File: src/rtl/alu_issue.sv
// RV32I OP/OP-IMM/LUI/AUIPC decode into a 2-entry skid buffer feeding the ALU.
// Optional `ALU_FWD_EN adds writeback forwarding ports (wb_valid/wb_rd/wb_data).
module alu_issue #(
  parameter int XLEN = 32
) (
  input  logic            clk,
  input  logic            reset,
  input  logic            in_valid,
  output logic            in_ready,
  input  logic [31:0]     instr,
  input  logic [XLEN-1:0] pc,
  input  logic [XLEN-1:0] rs1_val,
  input  logic [XLEN-1:0] rs2_val,
`ifdef ALU_FWD_EN
  input  logic            wb_valid,
  input  logic [4:0]      wb_rd,
  input  logic [XLEN-1:0] wb_data,
`endif
  output logic            out_valid,
  input  logic            out_ready,
  output logic [XLEN-1:0] out_a,
  output logic [XLEN-1:0] out_b,
  output logic [3:0]      out_op,
  output logic [4:0]      out_rd,
  output logic            out_we,
  output logic            out_illegal
);

  localparam logic [6:0] OPC_OP    = 7'b0110011;
  localparam logic [6:0] OPC_OPIMM = 7'b0010011;
  localparam logic [6:0] OPC_LUI   = 7'b0110111;
  localparam logic [6:0] OPC_AUIPC = 7'b0010111;
  localparam logic [6:0] F7_ALT    = 7'b0100000;

  localparam logic [3:0] ALU_AND  = 4'b0000;
  localparam logic [3:0] ALU_OR   = 4'b0001;
  localparam logic [3:0] ALU_ADD  = 4'b0010;
  localparam logic [3:0] ALU_XOR  = 4'b0011;
  localparam logic [3:0] ALU_SUB  = 4'b1010;
  localparam logic [3:0] ALU_SLT  = 4'b1100;
  localparam logic [3:0] ALU_SLTU = 4'b1101;
  localparam logic [3:0] ALU_SRL  = 4'b0110;
  localparam logic [3:0] ALU_SRA  = 4'b1110;
  localparam logic [3:0] ALU_SLL  = 4'b0111;

  typedef struct packed {
    logic [XLEN-1:0] a;
    logic [XLEN-1:0] b;
    logic [3:0]      op;
    logic [4:0]      rd;
    logic            we;
    logic            illegal;
  } payload_t;

  typedef enum logic [1:0] {S_EMPTY, S_ONE, S_TWO} state_t;

  function automatic logic [3:0] alu_op(input logic [2:0] f3, input logic alt);
    case (f3)
      3'b000:  alu_op = alt ? ALU_SUB : ALU_ADD;
      3'b001:  alu_op = ALU_SLL;
      3'b010:  alu_op = ALU_SLT;
      3'b011:  alu_op = ALU_SLTU;
      3'b100:  alu_op = ALU_XOR;
      3'b101:  alu_op = alt ? ALU_SRA : ALU_SRL;
      3'b110:  alu_op = ALU_OR;
      default: alu_op = ALU_AND;
    endcase
  endfunction

  logic [6:0]      w_opc;
  logic [2:0]      w_f3;
  logic [6:0]      w_f7;
  logic [4:0]      w_rd;
  logic            w_shift;
  logic            w_legal;
  logic [XLEN-1:0] w_rs1;
  logic [XLEN-1:0] w_rs2;
  payload_t        w_dec_p0;
  logic            w_accept;
  logic            w_consume;

  state_t   r_state;
  payload_t r_main_p1;
  payload_t r_skid_p1;

  assign w_opc   = instr[6:0];
  assign w_f3    = instr[14:12];
  assign w_f7    = instr[31:25];
  assign w_rd    = instr[11:7];
  assign w_shift = (w_f3 == 3'b001) || (w_f3 == 3'b101);

`ifdef ALU_FWD_EN
  assign w_rs1 = (wb_valid && wb_rd != 5'd0 && wb_rd == instr[19:15]) ? wb_data : rs1_val;
  assign w_rs2 = (wb_valid && wb_rd != 5'd0 && wb_rd == instr[24:20]) ? wb_data : rs2_val;
`else
  assign w_rs1 = rs1_val;
  assign w_rs2 = rs2_val;
`endif

  // Stage p0: combinational decode of the offered instruction
  always_comb begin
    w_dec_p0 = '0;
    w_legal  = 1'b0;
    case (w_opc)
      OPC_OP: begin
        w_legal     = (w_f7 == 7'd0) || (w_f7 == F7_ALT && (w_f3 == 3'b000 || w_f3 == 3'b101));
        w_dec_p0.a  = w_rs1;
        w_dec_p0.b  = w_rs2;
        w_dec_p0.op = alu_op(w_f3, w_f7 == F7_ALT);
      end
      OPC_OPIMM: begin
        // ADDI carries immediate bits in funct7, so only shifts may select the alternate op
        w_legal     = !(w_shift && instr[25]) && !(w_f3 == 3'b001 && w_f7 != 7'd0);
        w_dec_p0.a  = w_rs1;
        w_dec_p0.b  = w_shift ? {{(XLEN-5){1'b0}}, instr[24:20]}
                              : {{(XLEN-12){instr[31]}}, instr[31:20]};
        w_dec_p0.op = alu_op(w_f3, w_f3 == 3'b101 && w_f7 == F7_ALT);
      end
      OPC_LUI: begin
        w_legal     = 1'b1;
        w_dec_p0.b  = {instr[31:12], 12'b0};
        w_dec_p0.op = ALU_ADD;
      end
      OPC_AUIPC: begin
        w_legal     = 1'b1;
        w_dec_p0.a  = pc;
        w_dec_p0.b  = {instr[31:12], 12'b0};
        w_dec_p0.op = ALU_ADD;
      end
      default: w_legal = 1'b0;
    endcase
    w_dec_p0.rd = w_rd;
    if (w_legal) begin
      w_dec_p0.we      = (w_rd != 5'd0);
      w_dec_p0.illegal = 1'b0;
    end else begin
      w_dec_p0.a       = '0;
      w_dec_p0.b       = '0;
      w_dec_p0.op      = ALU_AND;
      w_dec_p0.we      = 1'b0;
      w_dec_p0.illegal = 1'b1;
    end
  end

  assign in_ready  = (r_state != S_TWO) && !reset;
  assign out_valid = (r_state != S_EMPTY);
  assign w_accept  = in_valid && in_ready;
  assign w_consume = out_valid && out_ready;

  // Stage p1: main entry drives the ALU, skid entry absorbs one stalled accept
  always_ff @(posedge clk) begin
    if (reset) begin
      r_state   <= S_EMPTY;
      r_main_p1 <= '0;
      r_skid_p1 <= '0;
    end else begin
      case (r_state)
        S_EMPTY: begin
          if (w_accept) begin
            r_main_p1 <= w_dec_p0;
            r_state   <= S_ONE;
          end
        end
        S_ONE: begin
          if (w_accept && w_consume) begin
            r_main_p1 <= w_dec_p0;
          end else if (w_accept) begin
            r_skid_p1 <= w_dec_p0;
            r_state   <= S_TWO;
          end else if (w_consume) begin
            r_state   <= S_EMPTY;
          end
        end
        S_TWO: begin
          if (w_consume) begin
            r_main_p1 <= r_skid_p1;
            r_state   <= S_ONE;
          end
        end
        default: r_state <= S_EMPTY;
      endcase
    end
  end

  assign out_a       = r_main_p1.a;
  assign out_b       = r_main_p1.b;
  assign out_op      = r_main_p1.op;
  assign out_rd      = r_main_p1.rd;
  assign out_we      = r_main_p1.we;
  assign out_illegal = r_main_p1.illegal;

endmodule

File: config.mk
export PLATFORM = ihp-sg13g2
export DESIGN_NAME = alu_issue
export DESIGN_NICKNAME = d
export VERILOG_FILES = /design/src/rtl/alu_issue.sv
export SDC_FILE = /design/constraint.sdc
export NUM_CORES = 1
export LEC_CHECK = 0
export BUFFER_PORTS_ARGS = -buffer_cell sg13g2_buf_1
export CORE_MARGIN = 20
export CORE_UTILIZATION = 54
export CTS_CLUSTER_SIZE = 7
export DETAILED_ROUTE_END_ITERATION = 12
export PLACE_DENSITY = 0.8
export SLEW_MARGIN = 40
export SYNTH_ARGS = -nofsm -noshare
export SYNTH_HDL_FRONTEND = slang
export SYNTH_SLANG_ARGS = --single-unit
File: constraint.sdc
create_clock -name clk -period 1.8 [get_ports clk]
set_input_delay 0.27 -clock clk [delete_from_list [all_inputs] [get_ports clk]]
set_output_delay 0.27 -clock clk [all_outputs]
set_load 0.05 [all_outputs]
==> flow_summary.rst, run 1 <==
.. list-table::
   :header-rows: 1

   * - Metric
     - Value
   * - Critical path class
     - primary input to flop
   * - Core Box Area
     - 28,420 µm²
   * - Cell with the largest stage delay on the worst path
     - or4_1
   * - Fmax
     - about 0.63 GHz
   * - Yosys warning count
     - 1
   * - Number of H-tree levels
     - 5
   * - Reported leakage power
     - between 0.6 and 0.7 µW
   * - Via-per-instance ratio
     - 5.747
   * - Reg2Reg Launch Point
     - r_state[1]
   * - Metal2 Resource Use GR
     - around 28%
   * - Hold slack final
     - just over 90 ps
   * - Global routing usage on Metal4
     - less than 1%
   * - Startpoint Class
     - primary input
   * - Vias in the first global route
     - between 8,000 and 9,000
   * - Critical path peak fanout
     - 8
   * - DRC violation count after routing
     - 0
   * - IR Drop Worst-Case VDD
     - about 18,000 µV
   * - Endpoint of the worst-slack reg-to-reg timing path
     - out_b[3]
   * - Max-fanout violation count
     - 1
   * - Most frequent cells after synthesis
     - nand2_1 (177), dfrbpq_1 (152), o21ai_1 (146)
   * - Final setup fails
     - 0
   * - Main flop type after synthesis
     - dfrbpq_1
   * - # resized after CTS
     - 0
   * - Cell variety after synth
     - 37
   * - Synthesis-stage register bit count
     - around 150
   * - Post-route clock period utilization
     - slightly below 90%
   * - Routed wire length
     - around 39 mm
   * - Vertical die dimension
     - about 210 µm
   * - Outcome
     - complete, but fails checks
   * - Power density over the cells
     - between 400 and 500 nW/µm²
   * - Area growth from synthesis to final layout
     - 27.53%
   * - Reg2Reg Depth
     - 7
   * - Total routing usage reported by global routing
     - approximately 11%
   * - Iteration count of the initial detailed-routing pass
     - 5
   * - Clock latency on the worst-skew pair
     - about 380 ps
   * - Per-instance average area after synthesis
     - between 10 and 15 µm²
   * - Tap cell count
     - 0
   * - Largest buffer count on any clock path
     - 3
   * - DP Wirelength
     - 30.60 mm
   * - Sequential cell area
     - approximately 7400 µm²
   * - Net count, final
     - ~1,700
   * - Buffers added on ports
     - between 200 and 250
   * - Ordered cell list for the critical path
     - buf_1 > or4_1 > nor3_2 > nand3_1 > a21oi_2 > buf_8 > buf_1 > buf_1 > nand3_1 > a21oi_1
   * - Most prevalent standard cell on the critical path
     - buf_1
   * - Effective utilization at floorplan
     - 55.68%
   * - Clock tree from TritonCTS
     - done
   * - Critical Path End Type
     - flop
   * - 1st-iter DRT viols
     - approximately 540
   * - Boundary pin count
     - approximately 210
   * - Ant diodes
     - 0
   * - Most Used Layer, Global Route
     - Metal2
   * - Fraction of final layout cells with drive strength greater than 1
     - under 10%
   * - X dimension of the die
     - around 210 µm
   * - Critical path startpoint
     - instr[26]
   * - Number of antenna violations at the first check in global routing
     - 0
   * - Portion of synthesized cell area occupied by the leading cell type
     - a little under half
   * - CTS Root Buffer Type
     - buf_8
   * - Total global routing overflow
     - 0
   * - Post-route ant nets
     - 0
   * - Area taken by multi-input logic gates
     - ~7200 µm²
   * - Worst Skew
     - 17.02 ps
   * - Tightest slew margin relative to the limit
     - a little under nine tenths
   * - # fillers
     - approximately 1,400
   * - Clock sinks
     - between 150 and 200
   * - Most frequent cell after synthesis
     - nand2_1
   * - GR Util Metal3
     - 17.96%
   * - Gate count of the mapped netlist
     - about 1,100
   * - Sequential element share of the synthesized area
     - between 40% and 50%
   * - Number of core rows
     - between 40 and 50
   * - Post-CTS Setup Bufs
     - 0
   * - Post-layout min period
     - between 1500 and 2000 ps
   * - Clk pin slew, worst setup/hold paths
     - roughly 30 ps
   * - Setup total negative slack
     - 0 ps
   * - Biggest area contributors in the synthesized netlist
     - dfrbpq_1 (47%), o21ai_1 (8.4%), nand2_1 (8.1%), nand3_1 (6.0%), a21oi_1 (3.6%)
   * - Weighted congestion reported at the end of routability-driven placement
     - around 0.56
   * - Total standard cell area after synthesis
     - roughly 16,000 µm²
   * - Slew of the pin with the lowest slew margin
     - approximately 350 ps
   * - Arrival time reported for the critical path endpoint
     - between 1500 and 2000 ps
   * - Min-Delay Startpoint
     - instr[9]
   * - Average detailed-routed wire length per instance
     - ~25 µm
   * - Area of the die
     - about 45,000 µm²
   * - Global-route wire length before repair
     - 59.74 mm
   * - Hold buffers post-CTS
     - 0
   * - Final Hold Fails
     - 0
   * - Class of the worst hold path
     - primary input to flop
   * - Failing checks
     - fanout limit
   * - Highest cell delay on the worst timing path
     - ~250 ps
   * - Largest net degree at the start of global routing
     - 17
   * - WP data required
     - between 2000 and 2500 ps
   * - Hold EP
     - r_skid_p1[4]
   * - Library cell occupying the most area in the post-synthesis netlist
     - dfrbpq_1
   * - Number of buffers inserted during clock tree synthesis
     - 49
   * - Count of max-cap constraint violations
     - 0
   * - Vias after detailed routing
     - 8,833
   * - Cell depth of the worst min-delay path
     - 3
   * - RSZ-0062 raised after global routing
     - false
   * - Number of slew-limit violations in the final report
     - 0
   * - Slack of the worst reg-to-reg path
     - 200 ps
cell usage in the layout (no fill, tap or decap), types with 2 or more instances in the layout:
cell type,count
o21ai_1,146
a22oi_1,15
nand3b_1,33
buf_2,10
nand4_1,21
nor2_1,78
nand2_1,177
and3_1,2
dfrbpq_1,152
a21oi_1,63
inv_1,32
nand3_1,105
and2_1,7
buf_1,341
a221oi_1,24
buf_16,16
buf_4,2
buf_8,37
mux2_1,5
nor2b_1,3
or2_1,14
a21o_1,23
nor3_1,8
nand2b_1,58
tiehi,152
a21oi_2,3
per-stage QoR:
step	util (%)	std cells	setup WS [ps]	instance area [µm²]	power [µW]
final	71.01	1537	204.6	20180	9155
after global routing	71.01	1537	77.66	20180	9397
after CTS	71.01	1537	223.6	20180	9159
after detailed placement	65.56	1480	-153.5	18630	5342
after global placement	65.51	1478	108.1	18620	5331
after floorplan	-	1219	450.2	16920	5129
area by class of cell:
type	count	share of cell area, %
Multi-Input combinational cell	793	35.91
Tie cell	152	5.466
Timing Repair Buffer	357	13.32
Clock buffer	49	7.453
Inverter	26	0.7372
Clock inverter	8	0.2158
Sequential cell	152	36.90
per-layer routing:
metal / vias up / wire length (µm)
Metal3: 313 / 16850
Metal2: 3934 / 19860
Metal5: - / 17
Metal1: 4581 / -
Metal4: 5 / 1924
sequential cells by signal, indices dropped and copies added, names as in the netlist:
signal and flops:
out_rd 5, r_state 2, out_a 32, out_illegal 1, r_skid_p1 75, out_op 4, out_we 1, out_b 32
critical path, delay by kind of cell:
kind | cells | cell delay [ps]
buffers and inverters | 4 | 650
AND/OR/NAND/NOR | 4 | 640
AO/OA/AOI/OAI | 2 | 270
power by group:
part	switching (µW)	internal, µW
clock	1190	2650
combinational	427	199
sequential	23.0	4670
logic make-up after synthesis:
group           Yosys count  synth area share (%)
xor+xnor                  1               0.09173
compound gates          274                 17.33
simple gates            513                 27.79
mux                       5                0.5733
buf+inv                 122                 7.109
flops                   152                 47.06
other cells               1               0.04586
worst max path at each step:
stage                                to  slack (ps)  depth (start not counted)
final                     r_skid_p1[21]         200                         10
after global routing           out_b[3]          80                          7
after CTS                 r_skid_p1[20]         220                         10
after detailed placement  r_skid_p1[20]        -150                         10
after global placement    r_skid_p1[67]         110                          9
after floorplan               out_b[22]         450                          7
Note: power is estimated with default switching activity, not from simulation.
==> run 2: changes to the inputs <==
Settings changed: PLACE_DENSITY 0.8 to 0.87.
==> flow_summary.rst, run 2 (synthesis gave the netlist of run 1 again) <==
.. list-table::
   :header-rows: 1

   * - Metric
     - Value
   * - Outcome
     - complete, but fails checks
   * - Failing checks
     - fanout limit
   * - Most prevalent standard cell on the critical path
     - buf_1
   * - Max-fanout violation count
     - 1
   * - IR Drop Worst-Case VDD
     - slightly below 9000 µV
   * - # fillers
     - 1,364
   * - Global-route wire length before repair
     - 61.75 mm
   * - Placed cell count
     - ~1,500
   * - Routed Metal2 length
     - ~20 mm
   * - Area taken by multi-input logic gates
     - around 7200 µm²
   * - Slew of the pin with the lowest slew margin
     - slightly below 400 ps
   * - PnR worst setup slack
     - between 200 and 300 ps
   * - Amount of wire on Metal3 after detailed routing
     - about 17 mm
   * - Slack of the worst reg-to-reg path
     - between 300 and 400 ps
   * - Startpoint Class
     - primary input
   * - RSZ-0062 raised after global routing
     - false
   * - Endpoint of the worst-slack reg-to-reg timing path
     - r_skid_p1[56]
   * - Clock tree from TritonCTS
     - done
   * - Power density over the cells
     - about 460 nW/µm²
   * - Core Box Area
     - ~28,000 µm²
   * - Count of max-cap constraint violations
     - 0
   * - Final setup fails
     - 0
   * - Most common cell after layout, fill and taps aside
     - buf_1
   * - Class of the worst hold path
     - primary input to flop
   * - Area of the die
     - roughly 45,000 µm²
   * - Post-placement cell area
     - around 19,000 µm²
   * - Ant diodes
     - 0
   * - Average detailed-routed wire length per instance
     - roughly 26 µm
   * - Clk pin slew, worst setup/hold paths
     - approximately 30 ps
   * - Tap cell count
     - 0
   * - Fraction of final layout cells with drive strength greater than 1
     - roughly 4.5%
   * - Clock latency on the worst-skew pair
     - ~370 ps
   * - Routed length on Metal4
     - 2.359 mm
   * - Worst Skew
     - between 4 and 5 ps
   * - Highest cell delay on the worst timing path
     - between 200 and 250 ps
   * - Total global routing overflow
     - 0
   * - Clock sinks
     - between 150 and 200
   * - Cell with the largest stage delay on the worst path
     - or4_1
   * - Post-place setup slack
     - -29.25 ps
   * - WP data required
     - roughly 2000 ps
   * - Min-Delay Startpoint
     - instr[11]
   * - Total routing usage reported by global routing
     - a little under an eighth
   * - Fmax
     - roughly 0.65 GHz
   * - Area growth from synthesis to final layout
     - 26.94%
   * - DRC violation count after routing
     - 0
   * - Critical path class
     - primary input to flop
   * - Post-route ant nets
     - 0
   * - Net count, final
     - between 1,500 and 2,000
   * - Design area
     - roughly 20,000 µm²
   * - Vias after detailed routing
     - around 9,000
   * - Critical path peak fanout
     - 8
   * - Arrival time reported for the critical path endpoint
     - 1760 ps
   * - Tightest slew margin relative to the limit
     - a little over four fifths
   * - Final Hold Fails
     - 0
   * - Reg2Reg Launch Point
     - r_state[0]
   * - Weighted congestion reported at the end of routability-driven placement
     - 0.5709
   * - Critical Path End Type
     - flop
   * - 1st-iter DRT viols
     - 670
   * - Boundary pin count
     - 209
   * - Reg2Reg Depth
     - 7
   * - # resized after CTS
     - 0
   * - Ordered cell list for the critical path
     - buf_1 > or4_1 > nor3_2 > nand3_1 > a21oi_2 > buf_2 > buf_1 > nor2_1 > o21ai_1
   * - Hold buffers post-CTS
     - 0
   * - CTS Root Buffer Type
     - buf_8
   * - Reported leakage power
     - 0.6351 µW
   * - Iteration count of the initial detailed-routing pass
     - 5
   * - Largest buffer count on any clock path
     - 3
   * - Sequential cell area
     - 7446 µm²
   * - Number of slew-limit violations in the final report
     - 0
   * - Number of buffers inserted during clock tree synthesis
     - slightly below 50
   * - Commonest cells after routing, fill and taps aside
     - buf_1 (341), nand2_1 (177), dfrbpq_1 (152), tiehi (152), o21ai_1 (146)
   * - Largest net degree at the start of global routing
     - 17
   * - Via-per-instance ratio
     - 5.888
   * - Routed wire length
     - ~40 mm
   * - Cell depth of the worst min-delay path
     - 3
   * - Post-route clock period utilization
     - between 80 and 90%
   * - Post-layout min period
     - 1531 ps
   * - Number of antenna violations at the first check in global routing
     - 0
   * - Largest register FFs
     - 75
   * - Hold EP
     - r_skid_p1[6]
   * - Post-CTS Setup Bufs
     - 0
   * - Effective utilization at floorplan
     - a little under three fifths
   * - Family with the most delay on the worst path
     - simple AND/OR/NAND/NOR gates
   * - Number of core rows
     - 44
   * - Number of H-tree levels
     - 5
   * - Vertical die dimension
     - roughly 210 µm
   * - Post-route insts no fill
     - between 1,500 and 2,000
   * - DP Wirelength
     - 31.03 mm
   * - Top reg by flops
     - r_skid_p1
   * - X dimension of the die
     - approximately 210 µm
   * - Buffer and inverter count on the worst path
     - 3
   * - Buffers added on ports
     - approximately 210
   * - Vias in the first global route
     - 9,235
## run 2: cell types whose count changed in the layout (fill, tap and decap cells not counted)
cell,previous run,this run
buf_2,10,6
buf_4,2,3
buf_8,37,34
## run 2: worst max path at each step
stage	startpoint	end	slack (ps)	depth (start not counted)
floorplan	instr[26]	out_b[22]	450	7
global placement	instr[12]	out_b[28]	70	8
detailed placement	instr[25]	r_skid_p1[19]	-30	9
CTS	r_state[0]	r_skid_p1[46]	300	7
global route	r_state[0]	r_skid_p1[46]	140	7
finish	instr[25]	out_a[5]	270	9
## run 2: layout make-up
type | count | share of cell area, %
timing repair buffer | 351 | 12.92
inverter | 26 | 0.7406
multi-input combinational | 793 | 36.07
tie | 152 | 5.491
clock inverter | 8 | 0.2168
sequential | 152 | 37.07
clock buffer | 49 | 7.487
## run 2: metal layers
layer / GRT usage [%] / share of wire (%) / vias up
Metal1: - / - / 4583
Metal2: 29.62 / 51 / 4048
Metal3: 17.98 / 43 / 375
Metal4: 0.9521 / 6.0 / 9
Metal5: 0 / 0.14 / -
## run 2: worst reg2reg max path: stages (launching register included)
cell	delay [ps]
dfrbpq_1	230
nand2b_2	110
nor3_1	350
buf_1	240
buf_1	170
nand2_1	70
a21oi_1	120
nor2_1	70
## run 2: through the flow
step | TNS, ps | utilization, % | hold slack [ps] | power, µW
2_1_floorplan | 0 | - | 263.4 | 5129
3_3_place_gp | 0 | 65.24 | 270.3 | 5324
3_5_place_dp | -169.0 | 65.24 | 277.1 | 5339
4_1_cts | 0 | 70.68 | 74.33 | 9154
5_1_grt | 0 | 70.68 | 82.96 | 9399
6_report | 0 | 70.68 | 92.94 | 9153
## run 2: power by group
part           internal, µW  switching, µW
logic                   198            428
registers              4670           25.3
clock network          2650           1190
total                  7510           1640
==> run 3: changes to the inputs <==
Settings changed: BUFFER_PORTS_ARGS -buffer_cell sg13g2_buf_1 to -buffer_cell sg13g2_buf_4.
==> flow_summary.rst, run 3 (synthesis gave the netlist of run 1 again) <==
.. list-table::
   :header-rows: 1

   * - Metric
     - Value
   * - Outcome
     - complete, but fails checks
   * - Failing checks
     - fanout limit
   * - CTS Root Buffer Type
     - buf_8
   * - Clk pin slew, worst setup/hold paths
     - around 30 ps
   * - Weighted congestion reported at the end of routability-driven placement
     - between 0.5 and 0.6
   * - Worst Skew
     - roughly 9.7 ps
   * - Vertical die dimension
     - approximately 210 µm
   * - Highest layer used for signal routing
     - Metal5
   * - X dimension of the die
     - 211.2 µm
   * - Core Box Area
     - between 20,000 and 30,000 µm²
   * - Amount of wire on Metal3 after detailed routing
     - approximately 17 mm
   * - Slew of the pin with the lowest slew margin
     - roughly 450 ps
   * - Setup total negative slack
     - 0 ps
   * - Buffers added on ports
     - roughly 210
   * - Placed cell count
     - between 1,000 and 1,500
   * - 1st-iter DRT viols
     - roughly 560
   * - Number of core rows
     - 44
   * - Via-per-instance ratio
     - just under 6
   * - Hold slack final
     - 48.46 ps
   * - Average detailed-routed wire length per instance
     - between 20 and 30 µm
   * - Boundary pin count
     - 209
   * - Post-route ant nets
     - 0
   * - IR Drop Worst-Case VDD
     - slightly above 8000 µV
   * - Routed Metal2 length
     - 20.42 mm
   * - Largest register FFs
     - 75
   * - Number of slew-limit violations in the final report
     - 0
   * - Post-route clock period utilization
     - 89.93%
   * - Post-route insts no fill
     - roughly 1,500
   * - Number of antenna violations at the first check in global routing
     - 0
   * - Critical path class
     - flop to primary output
   * - WP data required
     - around 1500 ps
   * - DRC violation count after routing
     - 0
   * - Area taken by multi-input logic gates
     - 7247 µm²
   * - Routed wire length
     - slightly below 40 mm
   * - Reported leakage power
     - approximately 0.59 µW
   * - Vias in the first global route
     - 9,002
   * - Commonest cells after routing, fill and taps aside
     - buf_4 (210), nand2_1 (177), dfrbpq_1 (152), tiehi (152), o21ai_1 (146)
   * - Fraction of final layout cells with drive strength greater than 1
     - roughly a fifth
   * - Clock tree from TritonCTS
     - done
   * - Hold buffers post-CTS
     - 0
   * - Area growth from synthesis to final layout
     - 36.70%
   * - Clock sinks
     - ~150
   * - Largest net degree at the start of global routing
     - 17
   * - Overall power consumption
     - roughly 9300 µW
   * - Arrival time reported for the critical path endpoint
     - 1350 ps
   * - Class of the worst hold path
     - primary input to flop
   * - Net count, final
     - approximately 1,600
   * - RSZ-0062 raised after global routing
     - false
   * - Vias after detailed routing
     - 8,990
   * - Largest buffer count on any clock path
     - 3
   * - Effective utilization at floorplan
     - approximately 56%
   * - Area of the die
     - about 45,000 µm²
   * - # resized after CTS
     - 0
   * - Top reg by flops
     - r_skid_p1
   * - Total global routing overflow
     - 0
   * - Post-layout min period
     - 1619 ps
   * - Max-fanout violation count
     - 1
   * - Most common cell after layout, fill and taps aside
     - buf_4
   * - Post-CTS Setup Bufs
     - 0
   * - Final setup fails
     - 0
   * - Power density over the cells
     - approximately 430 nW/µm²
   * - Total routing usage reported by global routing
     - 11.65%
   * - Iteration count of the initial detailed-routing pass
     - 5
   * - Number of buffers inserted during clock tree synthesis
     - just under 50
   * - Startpoint Class
     - flop
   * - Final Hold Fails
     - 0
   * - Fmax
     - approximately 0.62 GHz
   * - Sequential cell area
     - 7446 µm²
   * - End-of-flow core utilization
     - roughly 76%
   * - Tap cell count
     - 0
   * - Clock latency on the worst-skew pair
     - 370 ps
   * - Routed length on Metal4
     - around 2.2 mm
   * - DP Wirelength
     - 30.99 mm
   * - Count of max-cap constraint violations
     - 0
   * - Critical Path End Type
     - primary output
   * - Number of H-tree levels
     - 5
   * - Tightest slew margin relative to the limit
     - between 80% and 90%
   * - Ant diodes
     - 0
   * - Global-route wire length before repair
     - between 60 and 70 mm
   * - Critical path peak fanout
     - 8
   * - # fillers
     - approximately 1,200
-- run 3: critical path: stages (launching register included) --
cell	delay, ps
dfrbpq_1	230
nor2b_1	290
buf_1	250
nor2_1	90
buf_4	120
-- run 3: per-layer routing --
layer   track usage, %  vias up
Metal4          0.4463        2
Metal1               -     4571
Metal5               0        -
Metal2           29.62     4063
Metal3           17.90      354
-- run 3: metrics by stage --
stage | setup WS (ps) | area [µm²]
floorplan | 450.2 | 16920
global placement | 138.9 | 20090
detailed placement | 45.91 | 20090
CTS | 127.0 | 21630
global route | 17.95 | 21630
finish | 181.3 | 21630
-- run 3: final timing paths --
kind / from / endpoint / slack [ps] / depth (start not counted)
setup / recovery: r_state[1] / in_ready / 180 / 4
hold reg to reg: r_skid_p1[23] / r_skid_p1[23] / 280 / 2
hold / removal: reset / r_state[1] / 50 / 2
setup reg to reg: r_state[1] / out_a[9] / 290 / 7
-- run 3: cell type report --
cell class	count	share of cell area, %
sequential	152	34.42
clock inverter	8	0.2013
tie	152	5.099
multi-input combinational	793	33.50
timing repair buffer	343	19.14
clock buffer	49	6.953
inverter	26	0.6877
-- run 3: power breakdown --
part / switching, µW / internal, µW
logic: 429 / 323
clock network: 1180 / 2650
registers: 28.1 / 4670
